===== config.mk =====
export PLATFORM = asap7
export DESIGN_NAME = sdr_16_rd_capture_flat
export DESIGN_NICKNAME = d
export VERILOG_FILES = /design/src/rtl/sdr_16_rd_capture_if.sv /design/src/rtl/sdr_16_rd_capture.sv /design/src/flat_wrapper.sv
export SDC_FILE = /design/constraint.sdc
export NUM_CORES = 1
export LEC_CHECK = 0
export BUFFER_PORTS_ARGS = -buffer_cell BUFx2_ASAP7_75t_R
export CAP_MARGIN = 10
export CORE_ASPECT_RATIO = 1.4
export CORE_MARGIN = 0.5
export CORE_UTILIZATION = 50
export CORNER = BC
export CTS_BUF_LIST = BUFx8_ASAP7_75t_R BUFx16f_ASAP7_75t_R
export CTS_CLUSTER_SIZE = 12
export DETAILED_ROUTE_END_ITERATION = 7
export MAX_ROUTING_LAYER = M5
export PLACE_DENSITY = 0.75
export SYNTH_ARGS = -nofsm -noshare
export SYNTH_HDL_FRONTEND = slang
export SYNTH_SLANG_ARGS = --single-unit

===== constraint.sdc =====
# times in ps, capacitances in fF
create_clock -name sdram_clk -period 150 [get_ports sdram_clk]
set_input_delay 30 -clock sdram_clk [delete_from_list [all_inputs] [get_ports sdram_clk]]
set_output_delay 30 -clock sdram_clk [all_outputs]
set_load 1 [all_outputs]

===== src/rtl/sdr_16_rd_capture_if.sv =====
`default_nettype none
// ============================================================================
// Module   : sdr_16_rd_capture_if
// Brief    : Read-capture bus: controller READ strobe, DQ in, egress FIFO out.
//            ovf_cnt exists only when SDR_RD_OVERFLOW_CNT_EN is defined.
// Revision : 1.0 - initial release
// ============================================================================
interface sdr_16_rd_capture_if #(
    parameter int DW = 16
);
    logic            cmd_read;
    logic [DW-1:0]   dq_i;
    logic            fifo_full;
    logic            clr_err;
    logic            fifo_we;
    logic [2*DW-1:0] fifo_dat;
    logic            rd_busy;
    logic            overflow;
    logic            proto_err;
`ifdef SDR_RD_OVERFLOW_CNT_EN
    logic [7:0]      ovf_cnt;
`endif

    modport slave (
        input  cmd_read, dq_i, fifo_full, clr_err,
`ifdef SDR_RD_OVERFLOW_CNT_EN
        output ovf_cnt,
`endif
        output fifo_we, fifo_dat, rd_busy, overflow, proto_err
    );

    modport master (
        output cmd_read, dq_i, fifo_full, clr_err,
`ifdef SDR_RD_OVERFLOW_CNT_EN
        input  ovf_cnt,
`endif
        input  fifo_we, fifo_dat, rd_busy, overflow, proto_err
    );
endinterface
`default_nettype wire


===== src/rtl/sdr_16_rd_capture.sv =====
`default_nettype none
// ============================================================================
// Module   : sdr_16_rd_capture
// Brief    : SDR SDRAM read-data return: delays READ by CL+IN_REG, packs the
//            two beats of a burst-of-2 into one word and pushes it to the
//            egress FIFO. Optional macro SDR_RD_OVERFLOW_CNT_EN adds ovf_cnt.
// Revision : 1.0 - initial release
// ============================================================================
module sdr_16_rd_capture #(
    parameter int CL     = 2,
    parameter int IN_REG = 1,
    parameter int DW     = 16
) (
    input  wire logic           sdram_clk,
    input  wire logic           sdram_rst_n,
    sdr_16_rd_capture_if.slave  bus
);
    localparam int c_depth = CL + IN_REG;

    typedef enum logic [0:0] {
        S_BEAT0 = 1'b0,
        S_BEAT1 = 1'b1
    } state_t;

    state_t            r_state;
    state_t            w_state_nxt;
    logic [c_depth-1:0] r_dly;
    logic [DW-1:0]     r_beat0;
    logic              r_we;
    logic [2*DW-1:0]   r_dat;
    logic              r_ovf;
    logic              r_proto;
    logic              w_tap;
    logic              w_cap_hi;
    logic              w_push;
    logic              w_proto;
    logic              w_ovf_evt;

    assign w_tap     = r_dly[c_depth-1];
    assign w_ovf_evt = r_we & bus.fifo_full;

    always_ff @(posedge sdram_clk or negedge sdram_rst_n) begin
        if (!sdram_rst_n) begin
            r_state <= S_BEAT0;
        end else begin
            r_state <= w_state_nxt;
        end
    end

    // A tap while still waiting for beat 1 means the bursts overlap: the
    // partial word is dropped and the current beat starts the new one.
    always_comb begin
        w_state_nxt = r_state;
        w_cap_hi    = 1'b0;
        w_push      = 1'b0;
        w_proto     = 1'b0;
        case (r_state)
            S_BEAT0: begin
                if (w_tap) begin
                    w_cap_hi    = 1'b1;
                    w_state_nxt = S_BEAT1;
                end
            end
            S_BEAT1: begin
                if (w_tap) begin
                    w_proto  = 1'b1;
                    w_cap_hi = 1'b1;
                end else begin
                    w_push      = 1'b1;
                    w_state_nxt = S_BEAT0;
                end
            end
            default: w_state_nxt = S_BEAT0;
        endcase
    end

    always_ff @(posedge sdram_clk or negedge sdram_rst_n) begin
        if (!sdram_rst_n) begin
            r_dly   <= '0;
            r_beat0 <= '0;
            r_we    <= 1'b0;
            r_dat   <= '0;
            r_ovf   <= 1'b0;
            r_proto <= 1'b0;
        end else begin
            r_dly <= {r_dly[c_depth-2:0], bus.cmd_read};
            if (w_cap_hi) begin
                r_beat0 <= bus.dq_i;
            end
            r_we <= w_push;
            if (w_push) begin
                r_dat <= {r_beat0, bus.dq_i};
            end
            if (w_ovf_evt) begin
                r_ovf <= 1'b1;
            end else if (bus.clr_err) begin
                r_ovf <= 1'b0;
            end
            if (w_proto) begin
                r_proto <= 1'b1;
            end else if (bus.clr_err) begin
                r_proto <= 1'b0;
            end
        end
    end

    assign bus.fifo_we   = r_we;
    assign bus.fifo_dat  = r_dat;
    assign bus.overflow  = r_ovf;
    assign bus.proto_err = r_proto;
    assign bus.rd_busy   = (|r_dly) | (r_state == S_BEAT1) | r_we;

`ifdef SDR_RD_OVERFLOW_CNT_EN
    logic [7:0] r_ovf_cnt;

    // Saturating; an event coinciding with a clear leaves a count of one.
    always_ff @(posedge sdram_clk or negedge sdram_rst_n) begin
        if (!sdram_rst_n) begin
            r_ovf_cnt <= '0;
        end else if (w_ovf_evt) begin
            if (bus.clr_err) begin
                r_ovf_cnt <= 8'd1;
            end else if (r_ovf_cnt != 8'hFF) begin
                r_ovf_cnt <= r_ovf_cnt + 8'd1;
            end
        end else if (bus.clr_err) begin
            r_ovf_cnt <= '0;
        end
    end

    assign bus.ovf_cnt = r_ovf_cnt;
`endif

endmodule
`default_nettype wire

===== src/flat_wrapper.sv =====
// flat-port wrapper written by rule: the top's interface ports become plain ports
module sdr_16_rd_capture_flat 
#(
    parameter int CL     = 2,
    parameter int IN_REG = 1,
    parameter int DW     = 16
)
  (sdram_clk, sdram_rst_n, bus_cmd_read, bus_dq_i, bus_fifo_full, bus_clr_err, bus_fifo_we, bus_fifo_dat, bus_rd_busy, bus_overflow, bus_proto_err);
  sdr_16_rd_capture_if #(.DW(DW)) bus_i ();
  input  wire logic sdram_clk;
  input  wire logic sdram_rst_n;
  input wire logic [$bits(bus_i.cmd_read)-1:0] bus_cmd_read;
  input wire logic [$bits(bus_i.dq_i)-1:0] bus_dq_i;
  input wire logic [$bits(bus_i.fifo_full)-1:0] bus_fifo_full;
  input wire logic [$bits(bus_i.clr_err)-1:0] bus_clr_err;
  output wire logic [$bits(bus_i.fifo_we)-1:0] bus_fifo_we;
  output wire logic [$bits(bus_i.fifo_dat)-1:0] bus_fifo_dat;
  output wire logic [$bits(bus_i.rd_busy)-1:0] bus_rd_busy;
  output wire logic [$bits(bus_i.overflow)-1:0] bus_overflow;
  output wire logic [$bits(bus_i.proto_err)-1:0] bus_proto_err;
  assign bus_i.cmd_read = bus_cmd_read;
  assign bus_i.dq_i = bus_dq_i;
  assign bus_i.fifo_full = bus_fifo_full;
  assign bus_i.clr_err = bus_clr_err;
  assign bus_fifo_we = bus_i.fifo_we;
  assign bus_fifo_dat = bus_i.fifo_dat;
  assign bus_rd_busy = bus_i.rd_busy;
  assign bus_overflow = bus_i.overflow;
  assign bus_proto_err = bus_i.proto_err;
  sdr_16_rd_capture #(.CL(CL), .IN_REG(IN_REG), .DW(DW)) u_core (.sdram_clk(sdram_clk), .sdram_rst_n(sdram_rst_n), .bus(bus_i));
endmodule

# --- Yosys cells after proc, flatten, opt, wreduce, memory -nomap -nowiden ---
# Index checks and enable logic that the tools add are counted.
word_totals:
  register_bits: 55
  inputBits: 21
  out_inout_bits: 36
  wordCells: 20
op_classes:
  muxes: 7
  n_bitwise: 3
  n_reduce_logical: 3
ops:
  columns: ["operator", "count"]
  rows:
  - ["$mux 1", 7]
  - ["$reduce_bool 2->1", 2]
  - ["$reduce_or 3->1", 1]
  - ["$or 1x1->1", 2]
  - ["$and 1x1->1", 1]

# --- Longest topological paths before layout ---
# Gate-level depths: netlist of run 1.
logic_depth:
  ltp_word: 3
  mapped_depth: 5
  ltp_nobuf: 3

# --- Worst setup path after synthesis of run 1 ---
# No wires, ideal clock.
synth_path:
  path_type: "flip-flop to flip-flop"
  start: "reg u_core.r_state"
  end: "reg u_core.r_dat[10], in the netlist u_core.bus.fifo_dat[10]"
  setup_time_ps: 14.6
  arrival_ps: 114.1
  t_required_ps: 135.4
  path_slack_ps: 21.3
  stages_incl_launch_ff: 5
  path_buffers: 1
  period_less_slack_ps: 128.7
  cell_sequence: "DFFASRHQNx1 -> INVx4 -> BUFx2 -> AND3x1 -> AO21x2"
synth_via:
  elab_chain_len: 1
synth_lines:
  columns: ["item", "line_no", "text"]
  rows:
  - ["start, declared", "sdr_16_rd_capture.sv:25", "state_t r_state;"]
  - ["start signal, assigned", "sdr_16_rd_capture.sv:46", "r_state <= w_state_nxt;"]
  - ["$mux 1", "sdr_16_rd_capture.sv:57", "case (r_state)"]
  - ["end signal, assigned", "sdr_16_rd_capture.sv:92", "r_dat <= {r_beat0, bus.dq_i};"]
  - ["end, declared", "sdr_16_rd_capture.sv:30", "logic [2*DW-1:0] r_dat;"]
# No other way between the ends.
# A chain may end at the register's enable or synchronous reset.

# --- Worst setup path in the final report of run 1 ---
layout_path:
  start: "reg u_core.r_we, in the netlist u_core.bus.fifo_we"
  end: "out bus_rd_busy"
layout_via:
  elab_chain_len: 1
layout_lines:
  columns: ["item", "line_no", "text"]
  rows:
  - ["start, declared", "sdr_16_rd_capture.sv:29", "logic r_we;"]
  - ["start signal, assigned", "sdr_16_rd_capture.sv:90", "r_we <= w_push;"]
  - ["$or 1x1->1", "sdr_16_rd_capture.sv:111", "assign bus.rd_busy = (|r_dly) | (r_state == S_BEAT1) | r_we;"]
  - ["end, declared", "flat_wrapper.sv:18", "output wire logic [$bits(bus_i.rd_busy)-1:0] bus_rd_busy;"]
# No other way between the ends.

==> results of run 1 <==
[through the flow]
stage,instance area [um2],worst slack [ps],setup TNS (ps),util [%]
3_5_place_dp,42.2,1.46,0,62.3
3_3_place_gp,42.2,2.19,0,62.3
2_1_floorplan,36.8,21.3,0,-
5_1_grt,43.9,-13.3,-62.8,64.9
6_report,43.9,-10.9,-77.6,64.9
4_1_cts,43.7,-19.0,-19.0,64.5
[logic make-up after synthesis]
family          Yosys count  share of synthesized area (%)
buf+inv                  62                           11.2
compound gates           57                           17.0
flops                    55                           60.5
simple gates             43                           11.2
other cells               1                          0.127
[flip-flops by register name, summed over array words and instances, names as in the netlist]
signal / count
u_core.r_beat0: 16
u_core.bus.fifo_we: 1
u_core.r_state: 1
u_core.r_dly: 3
u_core.bus.proto_err: 1
u_core.bus.overflow: 1
u_core.bus.fifo_dat: 32
[worst max-delay path: stages (launching register included)]
cell         delay, ps
DFFASRHQNx1         43
AND5x1              31
INVx1                6
BUFx3               13
[layout by cell type (no fill, tap or decap), types with 9 or more instances in the layout]
master / synthesis / final
DFFASRHQNx1: 55 / 55
AND3x1: 25 / 25
BUFx2: 3 / 57
AOI21x1: 9 / 9
NAND2x1: 9 / 9
TIEHIx1: 1 / 55
AO21x2: 13 / 13
AO21x1: 17 / 17
INVx1: 47 / 48
[routing by layer]
| layer | vias to the layer above | track usage (%) |
|---|---|---|
| M7 | - | - |
| M6 | 0 | - |
| M5 | 0 | 3.29 |
| M4 | 37 | 2.43 |
| M3 | 112 | 19.6 |
| M2 | 1211 | 18.2 |
| M1 | 850 | - |
[Yosys cell counts (3+ instances only)]
cell,instances,area [um2]
AOI21x1,9,1.05
AND3x1,25,2.19
AO21x1,17,1.49
OA21x2,8,0.816
AO21x2,13,1.33
BUFx2,3,0.219
DFFASRHQNx1,55,20.8
NAND2x1,9,0.787
BUFx6f,8,1.17
INVx1,47,2.06
AND2x2,7,0.612
OAI21x1,8,0.933
[area by class of cell]
type                       instances  area, um2
multi-input combinational        100       9.72
clock inverter                     1     0.0437
timing repair buffer              66       5.23
tie                               55       2.41
tap                               72       2.10
fill                             371       23.8
inverter                          49       2.33
clock buffer                       7       1.22
sequential                        55       20.8
[power by group through the flow]
stage                     Combinational (mW)  Sequential [mW]  Clock, mW
final                                  0.261            0.556      0.382
after CTS                              0.260            0.557      0.387
after global placement                 0.254            0.566          0
after global routing                   0.276            0.558      0.404
after floorplan                        0.173            0.563          0
after detailed placement               0.256            0.567          0
[path summary, 6_finish.rpt]
kind                                            to               start  depth (start not counted)
max                                    bus_rd_busy  u_core.bus.fifo_we                          3
max in group asynchronous        u_core.r_beat0[2]         sdram_rst_n                          3
min reg2reg                        u_core.r_dly[2]     u_core.r_dly[1]                          1
min                                u_core.r_dly[0]        bus_cmd_read                          2
max reg2reg                      u_core.r_beat0[4]     u_core.r_dly[2]                          5
min in group asynchronous  u_core.bus.fifo_dat[21]         sdram_rst_n                          2
[what timing repair did]
item                                   CTS  global route
resized for setup                        2             4
pin swaps                                1             1
setup buffers                            1             1
setup endpoints to repair                4            17
hold buffers                             2             0
endpoints found under the hold margin   11             0
==> impl_metrics.yaml, run 1 <==
run_status:
  outcome: "finished with violations"
  violations: "negative setup slack"
worst_setup_path:
  crit_arrival_ps: 131
  worstSetupPathType: "reg2out"
  worst-endpoint-required_ps: 120
  startpoint_type: "flip-flop"
  cp-end-kind: "output port"
  path_max_fanout: 2
  rrSetupSlack_ps: -7
sta:
  fin_crit_ps: 161
  hold_viol: 0
  finalSetupViolCount: 17
  fin_skew_ps: 2.25
  fin_ws_ps: -10.9
  slew_viol_final: 0
  rsz0062_at_grt: "yes"
  slew_headroom_pct: 75.6
  fin_crit_sh_pct: 107
  clock.fmax_mhz: 6210
  tightest_slew_ps: 78.1
  holdWs_ps: 1.93
layout:
  fin_nets: 353
  syn_to_final_growth_pct: 27.4
  finalNonFillerCells: 405
  drive_above_1_share_pct: 31.2
  diodes: 0
cts:
  cts_root_buf: "BUFx8"
  clkLatencyLatePin_ps: 37
  clk_path_buf_depth: 2
  h-tree-depth: 2
  path_clk_slew_ps: 15
  cts_sinks: 55
  tritoncts: "done"
  numCtsBuffers: 5
grt:
  grt_usage_pct: 11.6
  overflow: 0
  grt_pass1_vias: 2180
  grt_pass1_wl_um: 966
  grt_max_degree: 46
power:
  p_clk_share_pct: 31.9
  swShare_pct: 27.7
  p_leak_nw: 18.5
  internal_power_uw: 867
  powerDensity_nw_per_um2: 27300
  total_power_mw: 1.20
  ir_drop_v: 0.00706
  pwr-share-seq_pct: 46.3
  pwr-share-comb_pct: 21.8
  p_switching_uw: 332
logic_synthesis:
  avgSynthCellArea_um2: 0.158
  syn-cell-area_um2: 34.5
  synthCells: 218
  ys_seq_area_share_pct: 60.5
  yosys_warnings: 1
  ys_seq_elements: 55
  yosysUniqueCellTypes: 19
  ys_async_sr_fraction_pct: 100
  ys.flop_type: "DFFASRHQNx1"
place:
  portBuffers: 56
  dp_hpwl_um: 410
  routabilityCongestion: 0.567
  dp_cells: 393
drt:
  drt_drc_violations_left: 0
  wl_m2_um: 204
  via_per_inst: 5.46
  finalWirelength_um: 573
  via_count: 2210
  dr.max_layer_used: "M5"
  m3_length_um: 309
  postRouteAntennaNets: 0
  wl_per_cell_um: 1.41
  route.m4.wl_um: 36
  dr.pass1.iters: 2
  drtIter0Drc: 77
floorplan:
  coreArea_um2: 67.7
  fp.dieH_um: 10.8
  io_pins: 57
  die_w_um: 8.02
  dieArea_um2: 86.8
  num_rows: 36
  initial_core_util_pct: 50.9
min_path:
  min_path_type: "in2reg"
run:
  drv_cap: 0
(Power assumes the default switching activity.)
==> run 2, diff against run 1 <==
--- a/config.mk
+++ b/config.mk
@@ -7,15 +7,17 @@
 export LEC_CHECK = 0
 export BUFFER_PORTS_ARGS = -buffer_cell BUFx2_ASAP7_75t_R
 export CAP_MARGIN = 10
+export CELL_PAD_IN_SITES_DETAIL_PLACEMENT = 0
+export CELL_PAD_IN_SITES_GLOBAL_PLACEMENT = 1
 export CORE_ASPECT_RATIO = 1.4
 export CORE_MARGIN = 0.5
-export CORE_UTILIZATION = 50
+export CORE_UTILIZATION = 44
 export CORNER = BC
 export CTS_BUF_LIST = BUFx8_ASAP7_75t_R BUFx16f_ASAP7_75t_R
 export CTS_CLUSTER_SIZE = 12
 export DETAILED_ROUTE_END_ITERATION = 7
 export MAX_ROUTING_LAYER = M5
-export PLACE_DENSITY = 0.75
+export PLACE_DENSITY_LB_ADDON = 0.1
 export SYNTH_ARGS = -nofsm -noshare
 export SYNTH_HDL_FRONTEND = slang
 export SYNTH_SLANG_ARGS = --single-unit
==> impl_metrics.yaml, run 2 (same netlist as run 1, synthesis figures left out) <==
layout:
  fin_nets: 354
  diodes: 0
  final_cell_mix: "BUFx2 (56), DFFASRHQNx1 (55), TIEHIx1 (55)"
  drive_above_1_share_pct: 31.4
  nFillCells: 462
  largest_register_ffs: 32
  final_common_cell: "BUFx2"
  finalNonFillerCells: 410
  syn_to_final_growth_pct: 27.9
floorplan:
  dieArea_um2: 97.3
  num_rows: 38
  die_w_um: 8.48
  coreArea_um2: 75.9
  fp.dieH_um: 11.5
  io_pins: 57
  initial_core_util_pct: 45.4
drt:
  dr.pass1.iters: 4
  postRouteAntennaNets: 0
  drtIter0Drc: 31
  wl_per_cell_um: 1.44
  via_per_inst: 5.43
  via_count: 2226
  drt_drc_violations_left: 0
  finalWirelength_um: 590
sta:
  fin_setup_tns_ps: -11.2
  finalSetupViolCount: 1
  hold_viol: 0
  fin_crit_ps: 161
  clock.fmax_mhz: 6200
  fin_skew_ps: 2.09
  slew_viol_final: 0
  rsz0062_at_grt: "yes"
  tightest_slew_ps: 105
  fin_crit_sh_pct: 107
  slew_headroom_pct: 67.2
  fin_ws_ps: -11.2
worst_setup_path:
  worst-endpoint-required_ps: 120
  crit_arrival_ps: 131
  r2r_cells: 5
  critPathMaxStageDelay_ps: 46
  worstSetupStartpoint: "u_core.r_dly[2]"
  r2r-start: "u_core.r_state"
  crit_chain: "AND5x1 -> INVx1 -> BUFx3"
  crit_slowest_cell: "DFFASRHQNx1"
  rrSetupSlack_ps: 6
  critPathCapture: "bus_rd_busy"
  worstSetupPathType: "reg2out"
  cp-end-kind: "output port"
  path_max_fanout: 2
  reg2reg_to: "u_core.bus.fifo_dat[14]"
  startpoint_type: "flip-flop"
power:
  p_leak_nw: 18.5
  total_power_mw: 1.20
  powerDensity_nw_per_um2: 27200
  ir_drop_v: 0.00662
cts:
  tritoncts: "done"
  h-tree-depth: 2
  cts_sinks: 55
  clk_path_buf_depth: 2
  numCtsBuffers: 5
  path_clk_slew_ps: 14
  cts_root_buf: "BUFx8"
  clkLatencyLatePin_ps: 37
place:
  dp_cells: 400
  place_ws_ps: 10.7
  routabilityCongestion: 0.547
  dp_hpwl_um: 419
  portBuffers: 56
run:
  drv_cap: 0
grt:
  grt_pass1_wl_um: 958
  grt_usage_pct: 10.5
  overflow: 0
  grt_pass1_vias: 2113
  grt_max_degree: 56
min_path:
  min_path_type: "in2async"
run_status:
  outcome: "finished with violations"
  violations: "negative setup slack"
run 2: cell types whose count changed in the layout (fill, tap and decap cells not counted):
cell and change:
INVx11 -1, BUFx10 -1, BUFx2 -1, BUFx6f +3, INVx5 +1
run 2: critical path: cells and delay by family, from the launching register on:
family        cells  cell delay [ps]
flops             1               46
simple gates      1               29
buf+inv           2               19
run 2: where the power goes:
group	internal [mW]	leakage [nW]	switching (mW)	total [mW]
Sequential	0.525	6.45	0.0310	0.556
Combinational	0.130	11.0	0.131	0.261
Clock	0.213	1.08	0.172	0.385
Total	0.868	18.5	0.334	1.20
run 2: worst min path at each step:
stage	startpoint	end	cells after the start
4_1_cts	bus_cmd_read	u_core.r_dly[0]	2
5_1_grt	bus_cmd_read	u_core.r_dly[0]	2
2_1_floorplan	sdram_rst_n	u_core.bus.fifo_dat[0]	0
3_3_place_gp	bus_cmd_read	u_core.r_dly[0]	1
6_report	sdram_rst_n	u_core.bus.fifo_dat[10]	2
3_5_place_dp	bus_cmd_read	u_core.r_dly[0]	1
run 2: layer usage:
metal  vias to the layer above  track usage [%]  wire [um]
M1                         852                -          -
M2                        1221             17.0        220
M3                         113             16.6        304
M4                          40             2.17         35
M5                           0             3.55         29
M6                           0                -          0
M7                           -                -          0
run 2: layout make-up:
cell class / instances / area (um2) / share of cell area [%]
inverters: 49 / 2.25 / 5.09
flip-flops and latches: 55 / 20.8 / 47.3
multi-input cells: 100 / 9.72 / 22.0
clock buffers: 7 / 1.22 / 2.78
repair buffers: 67 / 5.39 / 12.2
clock inverters: 1 / 0.0437 / 0.0992
tie cells: 55 / 2.41 / 5.45
well taps: 76 / 2.22 / 5.02
run 2: per-stage QoR:
step | hold slack (ps) | cell area (um2) | utilization, %
after floorplan | 13.1 | 36.8 | -
after global placement | 31.1 | 42.7 | 56.2
after detailed placement | 31.2 | 42.7 | 56.2
after CTS | 2.11 | 44.1 | 58.1
after global routing | 1.56 | 44.1 | 58.1
final | 1.39 | 44.1 | 58.1
run 2: repair_timing:
item / 4_1_cts / 5_1_grt
endpoints found under the hold margin: 1 / 0
gates resized for setup: 1 / 0
setup buffers: 1 / 0
hold buffers: 1 / 0
endpoints found under the setup margin: 1 / 1
pin swaps: 1 / 0
==> run 3, diff against run 2 <==
--- a/config.mk
+++ b/config.mk
@@ -6,7 +6,7 @@
 export NUM_CORES = 1
 export LEC_CHECK = 0
 export BUFFER_PORTS_ARGS = -buffer_cell BUFx2_ASAP7_75t_R
-export CAP_MARGIN = 10
+export CAP_MARGIN = 20
 export CELL_PAD_IN_SITES_DETAIL_PLACEMENT = 0
 export CELL_PAD_IN_SITES_GLOBAL_PLACEMENT = 1
 export CORE_ASPECT_RATIO = 1.4
@@ -18,6 +18,7 @@
 export DETAILED_ROUTE_END_ITERATION = 7
 export MAX_ROUTING_LAYER = M5
 export PLACE_DENSITY_LB_ADDON = 0.1
+export REMOVE_ABC_BUFFERS = 1
 export SYNTH_ARGS = -nofsm -noshare
 export SYNTH_HDL_FRONTEND = slang
 export SYNTH_SLANG_ARGS = --single-unit
==> impl_metrics.yaml, run 3 (same netlist as run 1, synthesis figures left out) <==
run_status:
  outcome: "finished with violations"
  violations: "negative setup slack"
worst_setup_path:
  path_max_fanout: 2
  crit_arrival_ps: 132
  worst-endpoint-required_ps: 120
  startpoint_type: "flip-flop"
  worstSetupPathType: "reg2out"
  cp-end-kind: "output port"
layout:
  final_cell_mix: "BUFx2 (57), DFFASRHQNx1 (55), TIEHIx1 (55)"
  final_common_cell: "BUFx2"
  final_util_pct: 58.4
  largest_register_ffs: 32
  nFillCells: 462
  finalNonFillerCells: 414
  seq_area_um2: 20.8
  fin_area_um2: 44.3
  drive_above_1_share_pct: 32.2
  diodes: 0
  fin_nets: 358
  multi_input_area_um2: 9.72
  syn_to_final_growth_pct: 28.5
run:
  drv_cap: 0
power:
  powerDensity_nw_per_um2: 25900
  total_power_mw: 1.15
  p_leak_nw: 18.6
  ir_drop_v: 0.00751
place:
  dp_cells: 400
  place_area_um2: 42.7
  portBuffers: 56
  routabilityCongestion: 0.551
  dp_hpwl_um: 416
cts:
  cts_sinks: 55
  cts_root_buf: "BUFx8"
  tritoncts: "done"
  path_clk_slew_ps: 14
  clkLatencyLatePin_ps: 37
  clk_path_buf_depth: 2
  numCtsBuffers: 5
  h-tree-depth: 2
drt:
  dr.pass1.iters: 4
  drt_drc_violations_left: 0
  postRouteAntennaNets: 0
  finalWirelength_um: 580
  drtIter0Drc: 31
  via_per_inst: 5.41
  via_count: 2239
  wl_per_cell_um: 1.40
grt:
  grt_max_degree: 29
  grt_pass1_vias: 2230
  grt_pass1_wl_um: 991
  grt_usage_pct: 10.5
  overflow: 0
sta:
  slew_headroom_pct: 78.3
  holdWs_ps: 3.22
  hold_viol: 0
  fin_crit_ps: 162
  tightest_slew_ps: 69.4
  fin_skew_ps: 1.69
  fin_ws_ps: -12.3
  slew_viol_final: 0
  rsz0062_at_grt: "yes"
  finalSetupViolCount: 1
  clock.fmax_mhz: 6160
  fin_crit_sh_pct: 108
floorplan:
  num_rows: 38
  initial_core_util_pct: 45.4
  coreArea_um2: 75.9
  die_w_um: 8.48
  dieArea_um2: 97.3
  io_pins: 57
  fp.dieH_um: 11.5
min_path:
  min_path_type: "in2reg"
-- run 3: cell count changes in the layout (fill, tap and decap cells not counted), sizes merged --
cell,previous run,this run
BUF,74,76
INV,50,52
-- run 3: layer usage --
metal | share of wire [%] | routed length, um | GRT usage (%)
M2 | 40 | 234 | 18.1
M3 | 49 | 284 | 16.0
M4 | 5.7 | 33 | 2.26
M5 | 4.7 | 27 | 3.25
M6 | 0 | 0 | -
M7 | 0 | 0 | -
-- run 3: cell type report --
class | instances | share of cell area [%]
clock inverter | 3 | 0.329
sequential | 55 | 47.1
tie | 55 | 5.43
timing repair buffer | 71 | 12.9
inverter | 49 | 5.30
clock buffer | 5 | 1.97
multi-input combinational | 100 | 22.0
tap | 76 | 5.00
-- run 3: path summary, 6_finish.rpt --
path	start	to	slack, ps	cells after the start
max	u_core.r_state	bus_rd_busy	-12	3
max in group asynchronous	sdram_rst_n	u_core.bus.fifo_dat[22]	88	3
max reg2reg	u_core.r_dly[2]	u_core.r_beat0[6]	6	5
min	bus_cmd_read	u_core.r_dly[0]	3	2
min reg2reg	u_core.r_dly[1]	u_core.r_dly[2]	34	1
min in group asynchronous	sdram_rst_n	u_core.bus.fifo_dat[0]	8	2
-- run 3: repair_timing --
action                                  CTS  global route
endpoints found under the setup margin   14            18
setup buffers                             4             0
hold endpoints to repair                  3             0
hold buffers                              2             0
pin swaps                                 1             1
cloned                                    0             0
resized for setup                         1             5
-- run 3: through the flow --
stage	setup TNS [ps]	setup WS (ps)
2_1_floorplan	-4034	-98.9
4_1_cts	-12.1	-12.1
6_report	-12.3	-12.3
5_1_grt	-14.7	-14.7
3_5_place_dp	0	0.349
3_3_place_gp	0	3.64
-- run 3: critical path: stages, from the launching register on --
cell and delay (ps):
DFFASRHQNx1 43, AND5x1 32, INVx1 7, BUFx3 13
-- run 3: power by group --
group | switching [mW] | internal [mW] | total (mW) | leakage, nW
clock network | 0.172 | 0.157 | 0.329 | 0.826
registers | 0.0306 | 0.525 | 0.555 | 6.45
logic | 0.132 | 0.133 | 0.265 | 11.4
total | 0.335 | 0.815 | 1.15 | 18.6
